[src/rtl/recomp_sched.sv]
// recomp_sched: issue controller and two-requester round-robin arbiter for the
// six-stage mixed-radix recomposition chain.
//
// The winner's digit vector is skewed so slot i reaches the chain i*STAGE_LAT
// cycles after issue. This lines it up with that stage's partial sum. A track
// pipe follows each operation through the fixed chain latency. At the pipe exit,
// the chain result is captured into an output FIFO. The chain cannot stall, so
// an operation issues only when a FIFO slot is guaranteed free for it.
//
// Ports:
//   clk, reset               clock, asynchronous active-high reset
//   req{0,1}_valid/ready     requester handshake (ready only in the grant cycle)
//   req{0,1}_dig/cin/tag     operation digits, carry-in, opaque tag
//   pd_dig, pd_cin           skewed digits and carry-in to the chain
//   pd_norm0, pd_norm1       chain results, L cycles after issue
//   out_valid/ready          result FIFO handshake
//   out_norm0/1, src, tag    FIFO head contents
//   busy                     operation in flight or FIFO non-empty
module recomp_sched #(
    parameter int unsigned DW         = 18,
    parameter int unsigned NDIG       = 6,
    parameter int unsigned STAGE_LAT  = 3,
    parameter int unsigned FIFO_DEPTH = 4,
    parameter int unsigned TAG_W      = 4
) (
    input  logic                 clk,
    input  logic                 reset,
    input  logic                 req0_valid,
    output logic                 req0_ready,
    input  logic [NDIG*DW-1:0]   req0_dig,
    input  logic                 req0_cin,
    input  logic [TAG_W-1:0]     req0_tag,
    input  logic                 req1_valid,
    output logic                 req1_ready,
    input  logic [NDIG*DW-1:0]   req1_dig,
    input  logic                 req1_cin,
    input  logic [TAG_W-1:0]     req1_tag,
    output logic [NDIG*DW-1:0]   pd_dig,
    output logic                 pd_cin,
    input  logic [DW-1:0]        pd_norm0,
    input  logic [DW-1:0]        pd_norm1,
    output logic                 out_valid,
    input  logic                 out_ready,
    output logic [DW-1:0]        out_norm0,
    output logic [DW-1:0]        out_norm1,
    output logic                 out_src,
    output logic [TAG_W-1:0]     out_tag,
    output logic                 busy
);
    localparam int unsigned L  = NDIG * STAGE_LAT;
    localparam int unsigned PW = (FIFO_DEPTH > 1) ? $clog2(FIFO_DEPTH) : 1;
    localparam int unsigned CW = $clog2(FIFO_DEPTH + 1);
    localparam int unsigned OW = $clog2(L + FIFO_DEPTH + 1);

    logic                 rr_q, rr_d;
    logic [L-1:0]         trk_v_q;
    logic [L-1:0]         trk_src_q;
    logic [TAG_W-1:0]     trk_tag_q [L];
    logic [DW-1:0]        fifo_n0_q [FIFO_DEPTH];
    logic [DW-1:0]        fifo_n1_q [FIFO_DEPTH];
    logic                 fifo_src_q [FIFO_DEPTH];
    logic [TAG_W-1:0]     fifo_tag_q [FIFO_DEPTH];
    logic [PW-1:0]        wr_ptr_q, rd_ptr_q;
    logic [CW-1:0]        cnt_q, cnt_d;
    logic [OW-1:0]        inflight, occupied;
    logic                 issue, win, push, pop;
    logic [NDIG*DW-1:0]   win_dig;
    logic                 win_cin;
    logic [TAG_W-1:0]     win_tag;

    // Occupancy counts slots already promised to in-flight operations. A pop
    // this cycle frees its slot only once cnt_q updates.
    always_comb begin
        inflight = '0;
        for (int i = 0; i < int'(L); i++) begin
            inflight = inflight + OW'(trk_v_q[i]);
        end
        occupied = OW'(cnt_q) + inflight;
    end

    always_comb begin
        win        = req1_valid && (!req0_valid || rr_q);
        issue      = !reset && (req0_valid || req1_valid) && (occupied < OW'(FIFO_DEPTH));
        req0_ready = issue && !win;
        req1_ready = issue && win;
        win_dig    = win ? req1_dig : req0_dig;
        win_cin    = win ? req1_cin : req0_cin;
        win_tag    = win ? req1_tag : req0_tag;
        // The pointer moves only when a real contest was resolved.
        rr_d       = (issue && req0_valid && req1_valid) ? !rr_q : rr_q;
    end

    // Slot 0 and carry-in meet the first stage in the issue cycle.
    assign pd_dig[DW-1:0] = issue ? win_dig[DW-1:0] : '0;
    assign pd_cin         = issue ? win_cin : 1'b0;

    for (genvar g = 1; g < int'(NDIG); g++) begin : g_skew
        localparam int unsigned D = g * STAGE_LAT;
        logic [DW-1:0] dl_q [D];

        always_ff @(posedge clk or posedge reset) begin
            if (reset) begin
                for (int k = 0; k < int'(D); k++) dl_q[k] <= '0;
            end else begin
                dl_q[0] <= issue ? win_dig[g*DW +: DW] : '0;
                for (int k = 1; k < int'(D); k++) dl_q[k] <= dl_q[k-1];
            end
        end

        assign pd_dig[g*DW +: DW] = dl_q[D-1];
    end

    always_ff @(posedge clk or posedge reset) begin
        if (reset) begin
            rr_q      <= 1'b0;
            trk_v_q   <= '0;
            trk_src_q <= '0;
            for (int i = 0; i < int'(L); i++) trk_tag_q[i] <= '0;
        end else begin
            rr_q      <= rr_d;
            trk_v_q   <= {trk_v_q[L-2:0], issue};
            trk_src_q <= {trk_src_q[L-2:0], win};
            trk_tag_q[0] <= win_tag;
            for (int i = 1; i < int'(L); i++) trk_tag_q[i] <= trk_tag_q[i-1];
        end
    end

    assign push  = trk_v_q[L-1];
    assign pop   = out_valid && out_ready;
    assign cnt_d = cnt_q + CW'(push) - CW'(pop);

    always_ff @(posedge clk or posedge reset) begin
        if (reset) begin
            wr_ptr_q <= '0;
            rd_ptr_q <= '0;
            cnt_q    <= '0;
            for (int i = 0; i < int'(FIFO_DEPTH); i++) begin
                fifo_n0_q[i]  <= '0;
                fifo_n1_q[i]  <= '0;
                fifo_src_q[i] <= 1'b0;
                fifo_tag_q[i] <= '0;
            end
        end else begin
            if (push) begin
                fifo_n0_q[wr_ptr_q]  <= pd_norm0;
                fifo_n1_q[wr_ptr_q]  <= pd_norm1;
                fifo_src_q[wr_ptr_q] <= trk_src_q[L-1];
                fifo_tag_q[wr_ptr_q] <= trk_tag_q[L-1];
                wr_ptr_q             <= wr_ptr_q + PW'(1);
            end
            if (pop) rd_ptr_q <= rd_ptr_q + PW'(1);
            cnt_q <= cnt_d;
        end
    end

    assign out_valid = (cnt_q != '0);
    assign out_norm0 = fifo_n0_q[rd_ptr_q];
    assign out_norm1 = fifo_n1_q[rd_ptr_q];
    assign out_src   = fifo_src_q[rd_ptr_q];
    assign out_tag   = fifo_tag_q[rd_ptr_q];
    assign busy      = out_valid || (|trk_v_q);

endmodule

[config.mk]
export PLATFORM = ihp-sg13g2
export DESIGN_NAME = recomp_sched
export DESIGN_NICKNAME = d
export VERILOG_FILES = /design/src/rtl/recomp_sched.sv
export SDC_FILE = /design/constraint.sdc
export NUM_CORES = 1
export LEC_CHECK = 0
export BUFFER_PORTS_ARGS = -buffer_cell sg13g2_buf_2
export CAP_MARGIN = 20
export CELL_PAD_IN_SITES_DETAIL_PLACEMENT = 1
export CELL_PAD_IN_SITES_GLOBAL_PLACEMENT = 2
export CORE_MARGIN = 20
export CORE_UTILIZATION = 35
export CTS_BUF_LIST = sg13g2_buf_16
export CTS_CLUSTER_DIAMETER = 80
export DETAILED_ROUTE_END_ITERATION = 7
export GPL_ROUTABILITY_DRIVEN = 1
export PLACE_DENSITY = 0.7
export SETUP_SLACK_MARGIN = 0.2
export SLEW_MARGIN = 10
export SYNTH_ARGS = -nofsm -noshare
export SYNTH_HDL_FRONTEND = slang
export SYNTH_SLANG_ARGS = --single-unit
[constraint.sdc]
create_clock -name clk -period 83.8 [get_ports clk]
set_input_delay 25.14 -clock clk [delete_from_list [all_inputs] [get_ports clk]]
set_output_delay 25.14 -clock clk [all_outputs]
set_load 0.01 [all_outputs]
==> results of run 1 <==
## through the flow
| step | instances | hold WS (ns) | instance area (um^2) | total power [mW] |
|---|---|---|---|---|
| finish | 2653 | 0.185 | 77700 | 1.64 |
| global route | 2653 | 0.164 | 77700 | 1.69 |
| CTS | 2653 | 0.145 | 77700 | 1.65 |
| detailed placement | 2428 | 0.185 | 67900 | 1.11 |
| global placement | 2428 | 0.184 | 67900 | 1.10 |
| floorplan | 1904 | 0.184 | 63800 | 1.11 |
## routing by layer
layer	part of all wire, %	up-vias	GRT usage [%]
Metal1	-	8715	-
Metal2	57	7481	14.3
Metal3	43	74	8.88
Metal4	0.42	2	0
Metal5	0.0073	-	0
## power by group
part | internal [mW] | total (mW) | switching (mW)
Clock | 0.368 | 0.534 | 0.160
Combinational | 0.0987 | 0.212 | 0.113
Sequential | 0.863 | 0.889 | 0.0262
## synth_stat cells
cell	n	area, um^2
a22oi_1	1	10.8
nor2b_1	1	9.07
xor2_1	7	102
inv_1	8	43.5
buf_4	4	58.1
nor4_1	1	10.9
nand2_1	225	1630
or3_1	1	12.7
nor2_1	19	138
dfrbpq_1	1090	53400
nand3b_1	1	12.7
buf_8	1	23.6
a21o_1	4	50.8
a21oi_1	40	363
buf_1	147	1070
nand4_1	3	32.7
mux2_1	168	3050
mux4_1	41	1560
or2_1	4	36.3
nand2b_1	2	18.1
or4_1	1	14.5
nand2_2	1	10.9
nand3_1	4	36.3
a221oi_1	1	14.5
nor3_1	5	45.4
a21oi_2	80	1160
and2_1	4	36.3
buf_16	9	408
and4_1	2	29.0
o21ai_1	8	72.6
xnor2_1	21	305
## kinds of logic (layout without fill, tap and decap cells)
family	Yosys count	after routing	share of synthesized area, %
buffers and inverters	169	918	2.51
muxes	209	209	7.23
and+or+nand+nor	274	274	3.26
DFF	1090	1090	83.7
AOI/OAI and AO/OA	134	134	2.62
xor gates and xnor gates	28	28	0.637
## registers in the layout, summed over array words and instances, names as in the netlist
register / flops
fifo_src_q: 4
fifo_n0_q: 72
cnt_q: 3
wr_ptr_q: 2
trk_src_q: 18
rr_q: 1
trk_tag_q: 72
rd_ptr_q: 2
fifo_tag_q: 16
pd_dig: 90
fifo_n1_q: 72
trk_v_q: 18
g_skew.dl_q: 720
## area by class of cell
type | count | area, um^2
Clock buffer | 212 | 9620
Clock inverter | 13 | 99.8
Fill cell | 10500 | 103000
Inverter | 8 | 43.5
Multi-Input combinational cell | 645 | 8770
Sequential cell | 1090 | 53400
Timing Repair Buffer | 685 | 5730
## how the worst max path moves through the flow
| stage | from | endpoint | slack (ns) | depth (start not counted) |
|---|---|---|---|---|
| after CTS | reset | pd_dig[0] | 31.89 | 10 |
| final | reset | pd_dig[0] | 31.94 | 10 |
| after detailed placement | reset | pd_dig[0] | 31.88 | 10 |
| after global placement | reset | pd_dig[3] | 32.00 | 10 |
| after floorplan | reset | pd_dig[15] | 32.79 | 9 |
| after global routing | reset | pd_dig[0] | 31.71 | 10 |
==> impl_metrics.json, run 1 <==
{
  "status": "complete, but fails checks",
  "violations": "max-fanout violations",
  "grt_pass1_wl_um": 146000,
  "track_usage_pct": 5.66,
  "crit_path_max_incr_delay_ns": 0.40,
  "cp_cell_sequence": "buf_2 > nor2_1 > o21ai_1 > a21oi_1 > and2_1 > nand4_1 > buf_1 > buf_1 > a21oi_1 > buf_2",
  "clock_latency_ns": 0.40,
  "syn_to_final_growth_pct": 21.8,
  "path_delay_family": "simple AND/OR/NAND/NOR gates",
  "antenna_cells": 0,
  "synth_area_per_cell_um2": 33.5,
  "syn_nets": 2171,
  "endpoint_kind": "output pin",
  "wl_metal3_um": 41100,
  "drc_errors": 0,
  "crit_type": "input pin to output pin",
  "ios": 421,
  "powerDensity_nw_per_um2": 21.1,
  "dr.pass1.iters": 4,
  "taps": 0,
  "grt_max_degree": 17,
  "tightestPinTransition_ns": 0.907,
  "nNetsFinal": 2889,
  "ys_types": 31,
  "hold_class": "flop to flop",
  "dr_wl_metal4_um": 409,
  "dpl_worst_slack_ns": 31.88,
  "whs_path_depth": 0,
  "syn_inst": 1904,
  "cts.sinks": 1090,
  "fin_ws_ns": 31.94,
  "critPathArrivalTime_ns": 26.72,
  "hold-path-endpoint": "g_skew[5].dl_q[43]$_DFF_PP0_",
  "clockRootBuffer": "buf_16",
  "grt_pass1_vias": 19100,
  "max_cap_viol_count": 0,
  "port_buffers": 420,
  "final_cell_mix": "dfrbpq_1 (1090), buf_2 (420), buf_1 (265), nand2_1 (225), buf_16 (212)",
  "start_util_pct": 35.3,
  "hold_violations": 0,
  "leakage_nw": 6910,
  "start_kind": "input pin",
  "fin_crit_ns": 51.86,
  "core.rowCount": 112,
  "cp.required_ns": 58.66,
  "clk_path_buf_depth": 4,
  "synth_seq_area_share_pct": 83.7,
  "setup_violations": 0,
  "hp-start": "g_skew[5].dl_q[61]$_DFF_PP0_",
  "path_max_fanout": 8,
  "drive_above_1_share_pct": 27.2,
  "antenna_found_initial": 1,
  "final_core_util_pct": 43.0,
  "vdd_drop_max_mv": 0.365,
  "cts_resized": 0,
  "avgRoutedWirePerCell_um": 36.3,
  "fanout_violations": 1,
  "path_clk_slew_ns": 0.02,
  "die_w_um": 467,
  "drt-metal2-wl_um": 54800,
  "r2r_end": "g_skew[5].dl_q[257]$_DFF_PP0_",
  "yosys_register_bits": 1090,
  "place_congestion": 0.605,
  "critPathSlowestCell": "nand4_1",
  "rsz0062_at_grt": "no",
  "fmax_mhz": 19.3,
  "clock_skew_ns": 0.00907,
  "final_common_cell": "dfrbpq_1",
  "vias": 16300,
  "cts_buffers": 192,
  "holdBufCountCts": 0,
  "path_buf_inv": 4,
  "final_max_slew_viol_count": 0,
  "r2r_cells": 15,
  "tns_ns": 0,
  "dieHeight_um": 467,
  "grt_overflow": 0,
  "rr_startpoint": "trk_v_q[7]$_DFF_PP0_",
  "dp.final_hpwl_um": 69600,
  "rrSetupSlack_ns": 80.38,
  "wl_um": 96400,
  "ys.warnings.count": 1,
  "period_share_pct": 61.9,
  "synth_area_um2": 63800,
  "final_antenna_net_count": 0,
  "die_area_um2": 218000,
  "h-tree-depth": 5,
  "drt_iter0_markers": 521,
  "core_area_um2": 180000,
  "vias_per_cell": 6.13,
  "cts_setup_buffers": 0,
  "cts_tree": "built",
  "relSlewSlack_pct": 63.8
}
(Power assumes the default switching activity.)
==> inputs of run 2 (changes only) <==
--- a/config.mk
+++ b/config.mk
@@ -5,6 +5,7 @@
 export SDC_FILE = /design/constraint.sdc
 export NUM_CORES = 1
 export LEC_CHECK = 0
+export ABC_AREA = 1
 export BUFFER_PORTS_ARGS = -buffer_cell sg13g2_buf_2
 export CAP_MARGIN = 20
 export CELL_PAD_IN_SITES_DETAIL_PLACEMENT = 1
@@ -15,7 +16,7 @@
 export CTS_CLUSTER_DIAMETER = 80
 export DETAILED_ROUTE_END_ITERATION = 7
 export GPL_ROUTABILITY_DRIVEN = 1
-export PLACE_DENSITY = 0.7
+export PLACE_DENSITY = 0.72
 export SETUP_SLACK_MARGIN = 0.2
 export SLEW_MARGIN = 10
 export SYNTH_ARGS = -nofsm -noshare
==> constraint.sdc (replaced) <==
create_clock -name clk -period 51.3 [get_ports clk]
set_input_delay 15.39 -clock clk [delete_from_list [all_inputs] [get_ports clk]]
set_output_delay 15.39 -clock clk [all_outputs]
set_load 0.01 [all_outputs]
==> run 2 against run 1 <==
The run still ends with max-fanout violations unresolved; count of clock-buffer cells in the layout decreased by 4; wire length increased by 12%; total power increased by 65%; via count increased by 23%; critical path depth increased by 5; highest routed layer unchanged; global-route usage increased by 0.55 points; combinational power increased by 36%; register-to-register slack got worse by 33 ns; final cell count increased by 19%; sequential share of layout area decreased by 0.98 points; sequential power increased by 75%.
==> impl_metrics.json, run 2 <==
{
  "yosys_register_bits": 1090,
  "fin_ws_ns": 18.52,
  "drive_above_1_share_pct": 20.5,
  "rsz0062_at_grt": "no",
  "endpoint_kind": "output pin",
  "cts_resized": 0,
  "status": "complete, but fails checks",
  "vdd_drop_max_mv": 0.665,
  "dpl_worst_slack_ns": 18.49,
  "ys_top_cells_by_area": "dfrbpq_1 (82%), nand2_1 (4.4%), nand4_1 (3.7%)",
  "hp-start": "g_skew[4].dl_q[210]$_DFF_PP0_",
  "start_util_pct": 35.4,
  "relSlewSlack_pct": 83.6,
  "synth-main-ff-cell": "dfrbpq_1",
  "cts.sinks": 1090,
  "antenna_found_initial": 0,
  "yosysTopAreaCell": "dfrbpq_1",
  "rrSetupSlack_ns": 47.28,
  "nFillCells": 11100,
  "largest_register": "g_skew.dl_q",
  "drc_errors": 0,
  "largest_reg_flops": 720,
  "fmax_mhz": 30.5,
  "grt_max_degree": 17,
  "core.rowCount": 113,
  "holdBufCountCts": 0,
  "taps": 0,
  "dr.pass1.iters": 5,
  "syn_nets": 2655,
  "vias_per_cell": 6.33,
  "nNetsFinal": 3410,
  "core_area_um2": 184000,
  "grt_pass1_vias": 22100,
  "synth_most_common_cell": "dfrbpq_1",
  "hold-path-endpoint": "g_skew[4].dl_q[192]$_DFF_PP0_",
  "syn_to_final_growth_pct": 20.7,
  "dieHeight_um": 472,
  "grt_overflow": 0,
  "cts_tree": "built",
  "whs_path_depth": 0,
  "critPathArrivalTime_ns": 17.39,
  "vias": 20100,
  "hold_class": "flop to flop",
  "dp.final_hpwl_um": 78400,
  "path_clk_slew_ns": 0.02,
  "synth_seq_area_share_pct": 81.8,
  "cts_buffers": 191,
  "die_area_um2": 223000,
  "hold_violations": 0,
  "tns_ns": 0,
  "clock_skew_ns": 0.0430,
  "synthTopCellsByCount": "dfrbpq_1 (1090), nand2_1 (393), nand4_1 (222)",
  "clk_path_buf_depth": 4,
  "crit_type": "input pin to output pin",
  "clockRootBuffer": "buf_16",
  "die_w_um": 472,
  "r2r_end": "g_skew[3].dl_q[160]$_DFF_PP0_",
  "setup_violations": 0,
  "antenna_cells": 0,
  "cts_setup_buffers": 0,
  "ys.warnings.count": 1,
  "place_congestion": 0.599,
  "synth_area_per_cell_um2": 27.3,
  "final_common_cell": "dfrbpq_1",
  "synth_area_um2": 65300,
  "cp.required_ns": 35.91,
  "final_antenna_net_count": 0,
  "synth_top_area_share_pct": 81.8,
  "h-tree-depth": 5,
  "final_cell_mix": "dfrbpq_1 (1090), buf_2 (420), nand2_1 (393), buf_1 (373), nand4_1 (222)",
  "max_cap_viol_count": 0,
  "fin_crit_ns": 32.78,
  "powerDensity_nw_per_um2": 34.3,
  "tightestPinTransition_ns": 0.411,
  "final_max_slew_viol_count": 0,
  "path_max_fanout": 8,
  "violations": "max-fanout violations",
  "r2r_cells": 26,
  "ios": 421,
  "rr_startpoint": "trk_v_q[1]$_DFF_PP0_",
  "multi_input_area_um2": 8920,
  "track_usage_pct": 6.22,
  "grt_pass1_wl_um": 165000,
  "finalInstanceArea_um2": 78800,
  "syn_inst": 2388,
  "start_kind": "input pin",
  "dpl-instance-area_um2": 69200,
  "fanout_violations": 1,
  "ys_types": 28,
  "drt_iter0_markers": 894,
  "port_buffers": 420,
  "leakage_nw": 6980,
  "avgRoutedWirePerCell_um": 34.1,
  "regArea_um2": 53400,
  "clock_latency_ns": 0.43,
  "period_share_pct": 63.9,
  "wl_um": 108000
}
-- run 2: logic make-up after synthesis --
| kind of cell | after synthesis | share of synthesized area, % |
|---|---|---|
| DFF | 1090 | 81.8 |
| and+or+nand+nor | 668 | 8.83 |
| buffers and inverters | 306 | 4.50 |
| AOI/OAI and AO/OA | 303 | 4.35 |
| muxes | 4 | 0.111 |
| xor gates and xnor gates | 17 | 0.378 |
-- run 2: layout make-up --
cell class                      instances  area share (%)
Clock buffer                          208            12.0
Timing Repair Buffer                  793            8.27
Clock inverter                         12           0.127
Sequential cell                      1090            67.8
Multi-Input combinational cell        992            11.3
Inverter                               75           0.525
-- run 2: metal layers --
metal | wire, um | part of all wire [%] | global-route usage [%]
Metal2 | 60000 | 55 | 15.7
Metal3 | 46400 | 43 | 9.66
Metal4 | 1800 | 1.7 | 0.129
Metal5 | 5 | 0.0046 | 0
-- run 2: worst max-delay path, cell delays in order --
cell	delay [ns]
buf_2	0.06
inv_1	0.17
nand2b_1	0.11
a221oi_1	0.21
nand4_1	0.17
nand3b_1	0.12
nor2_1	0.07
nand2_1	0.07
nor2_2	0.13
buf_1	0.19
buf_1	0.17
buf_1	0.20
nand4_1	0.17
nand2_1	0.07
buf_2	0.09
-- run 2: power by group --
part           total [mW]  switching, mW  internal (mW)
sequential           1.56         0.0517           1.51
clock               0.857          0.261          0.591
combinational       0.289          0.188          0.101
-- run 2: metrics by stage --
stage	hold slack, ns	cells	power, mW	util, %
after detailed placement	0.185	2950	1.86	37.6
final	0.152	3170	2.70	42.7
after global placement	0.184	2950	1.84	37.6
after CTS	0.129	3170	2.72	42.7
after global routing	0.0139	3170	2.80	42.7
after floorplan	0.184	2388	1.84	-
-- run 2: worst max-delay path by stage --
stage	end	cells past startpoint	start	slack [ns]
6_report	pd_dig[9]	15	reset	18.52
5_1_grt	pd_dig[9]	15	reset	18.26
4_1_cts	pd_dig[9]	15	reset	18.48
3_5_place_dp	pd_dig[9]	15	reset	18.49
3_3_place_gp	pd_cin	15	reset	18.61
2_1_floorplan	pd_cin	13	reset	2.80
==> inputs of run 3 (changes only) <==
==> constraint.sdc (replaced) <==
create_clock -name clk -period 32.8 [get_ports clk]
set_input_delay 9.84 -clock clk [delete_from_list [all_inputs] [get_ports clk]]
set_output_delay 9.84 -clock clk [all_outputs]
set_load 0.01 [all_outputs]
==> run 3 against run 2 <==
The run still ends with max-fanout violations unresolved; core utilization barely moved; hold slack better by 0.0060 ns; register-to-register slack worse by 19 ns; global-route usage hardly changed; first-iteration DRC count is 6.9% lower; design area hardly changed; wire length increased by 0.28%; count of clock-buffer cells in the layout shrank 1; critical path depth is 2 higher; clock power increased by 55%; sequential power increased by 56%; clock skew decreased by 0.0057 ns.
==> impl_metrics.json, run 3 (same netlist as run 2, synthesis figures left out) <==
{
  "status": "complete, but fails checks",
  "violations": "max-fanout violations",
  "vias_per_cell": 6.31,
  "path_clk_slew_ns": 0.02,
  "cp_cell_sequence": "buf_2 > inv_2 > nand2b_1 > a221oi_1 > nand4_1 > nand3b_1 > nor2_1 > nand2_1 > nor2_2 > buf_1 > buf_1 > buf_1 > buf_1 > buf_1 > nand4_1 > nand2_1 > buf_2",
  "clock_skew_ns": 0.0373,
  "powerDensity_nw_per_um2": 53.5,
  "wl_metal3_um": 47200,
  "clk_path_buf_depth": 4,
  "grt_pass1_vias": 22400,
  "path_buf_inv": 8,
  "die_area_um2": 223000,
  "drt-metal2-wl_um": 60400,
  "start_util_pct": 35.4,
  "vias": 20100,
  "syn_to_final_growth_pct": 20.8,
  "crit_path_max_incr_delay_ns": 0.21,
  "wl_um": 109000,
  "critPathSlowestCell": "buf_1",
  "relSlewSlack_pct": 78.0,
  "drt_iter0_markers": 832,
  "fin_crit_ns": 21.70,
  "grt_overflow": 0,
  "h-tree-depth": 5,
  "fmax_mhz": 46.1,
  "rr_startpoint": "trk_v_q[1]$_DFF_PP0_",
  "avgRoutedWirePerCell_um": 34.1,
  "rrSetupSlack_ns": 28.46,
  "max_cap_viol_count": 0,
  "critPathArrivalTime_ns": 11.86,
  "core_area_um2": 184000,
  "path_max_fanout": 8,
  "dp_cells": 2959,
  "whs_path_depth": 0,
  "taps": 0,
  "rsz0062_at_grt": "no",
  "dieHeight_um": 472,
  "final_common_cell": "dfrbpq_1",
  "r2r_end": "g_skew[5].dl_q[256]$_DFF_PP0_",
  "drive_above_1_share_pct": 20.6,
  "drc_errors": 0,
  "tightestPinTransition_ns": 0.552,
  "path_delay_family": "buffers and inverters",
  "final_antenna_net_count": 0,
  "port_buffers": 420,
  "cts_buffers": 191,
  "dp.final_hpwl_um": 79600,
  "hold-path-endpoint": "pd_dig[31]$_DFF_PP0_",
  "clockRootBuffer": "buf_16",
  "hp-start": "g_skew[1].dl_q[31]$_DFF_PP0_",
  "final_max_slew_viol_count": 0,
  "hold_class": "flop to flop",
  "vdd_drop_max_mv": 0.959,
  "leakage_nw": 6980,
  "largest_register": "g_skew.dl_q",
  "antenna_found_initial": 1,
  "grt_pass1_wl_um": 166000,
  "place_congestion": 0.606,
  "setup_violations": 0,
  "nNetsFinal": 3419,
  "holdBufCountCts": 0,
  "tns_ns": 0,
  "cts_resized": 0,
  "period_share_pct": 66.2,
  "hold_violations": 0,
  "grt_max_degree": 17,
  "core.rowCount": 113,
  "dr.pass1.iters": 4,
  "track_usage_pct": 6.26,
  "cts_tree": "built",
  "ios": 421,
  "clock_latency_ns": 0.42,
  "endpoint_kind": "output pin",
  "cp.required_ns": 22.96,
  "start_kind": "input pin",
  "fin_cells": 3181,
  "dr_wl_metal4_um": 932,
  "final_cell_mix": "dfrbpq_1 (1090), buf_2 (420), nand2_1 (393), buf_1 (382), nand4_1 (222)",
  "crit_type": "input pin to output pin",
  "die_w_um": 472,
  "r2r_cells": 30,
  "cts_setup_buffers": 0,
  "cts.sinks": 1090,
  "largest_reg_flops": 720,
  "fanout_violations": 1,
  "crit_top_cell": "buf_1"
}
[run 3: changes by cell type in the layout (fill, tap and decap cells not counted)]
cell / previous run / this run
antennanp: 0 / 1
inv_2: 4 / 7
buf_16: 208 / 207
inv_4: 6 / 8
buf_1: 373 / 382
inv_1: 77 / 74
[run 3: how the worst max path moves through the flow]
stage	from	to	slack [ns]	depth (start not counted)
after global placement	reset	pd_cin	11.23	17
after CTS	reset	pd_cin	11.12	17
after detailed placement	reset	pd_cin	11.12	17
after global routing	reset	pd_cin	10.93	17
after floorplan	reset	pd_cin	3.70	13
final	reset	pd_cin	11.10	17
[run 3: layer usage]
metal	vias up	share of wire (%)	global-route usage, %
Metal1	10400	-	-
Metal2	9446	56	15.7
Metal3	176	43	9.89
Metal4	6	0.86	0.0131
Metal5	-	0.013	0
[run 3: where the power goes]
group	internal, mW	switching [mW]
Sequential	2.36	0.0810
Combinational	0.158	0.294
Clock	0.920	0.405
[run 3: through the flow]
step | util, % | cell area (um^2) | hold WS, ns | power (mW) | worst slack (ns)
floorplan | - | 65300 | 0.184 | 2.80 | 3.70
global placement | 37.6 | 69300 | 0.184 | 2.88 | 11.23
detailed placement | 37.6 | 69300 | 0.185 | 2.91 | 11.12
CTS | 42.8 | 78800 | 0.143 | 4.25 | 11.12
global route | 42.8 | 78800 | 0.0136 | 4.37 | 10.93
finish | 42.8 | 78800 | 0.158 | 4.22 | 11.10
[run 3: worst register-to-register path, delay by kind of cell, from the launching register on]
family	cells	stage delay [ns]
XOR/XNOR	2	0.41
AND/OR/NAND/NOR	13	1.03
buffers and inverters	14	2.39
flip-flops	1	0.21
AO/OA/AOI/OAI	1	0.16
[run 3: layout make-up]
type	count	area (um^2)
clock buffers	207	9390
clock inverters	14	125
fillers	11100	105000
diodes	1	5.44
flip-flops and latches	1090	53400
multi-input cells	992	8920
repair buffers	802	6580
inverters	75	415
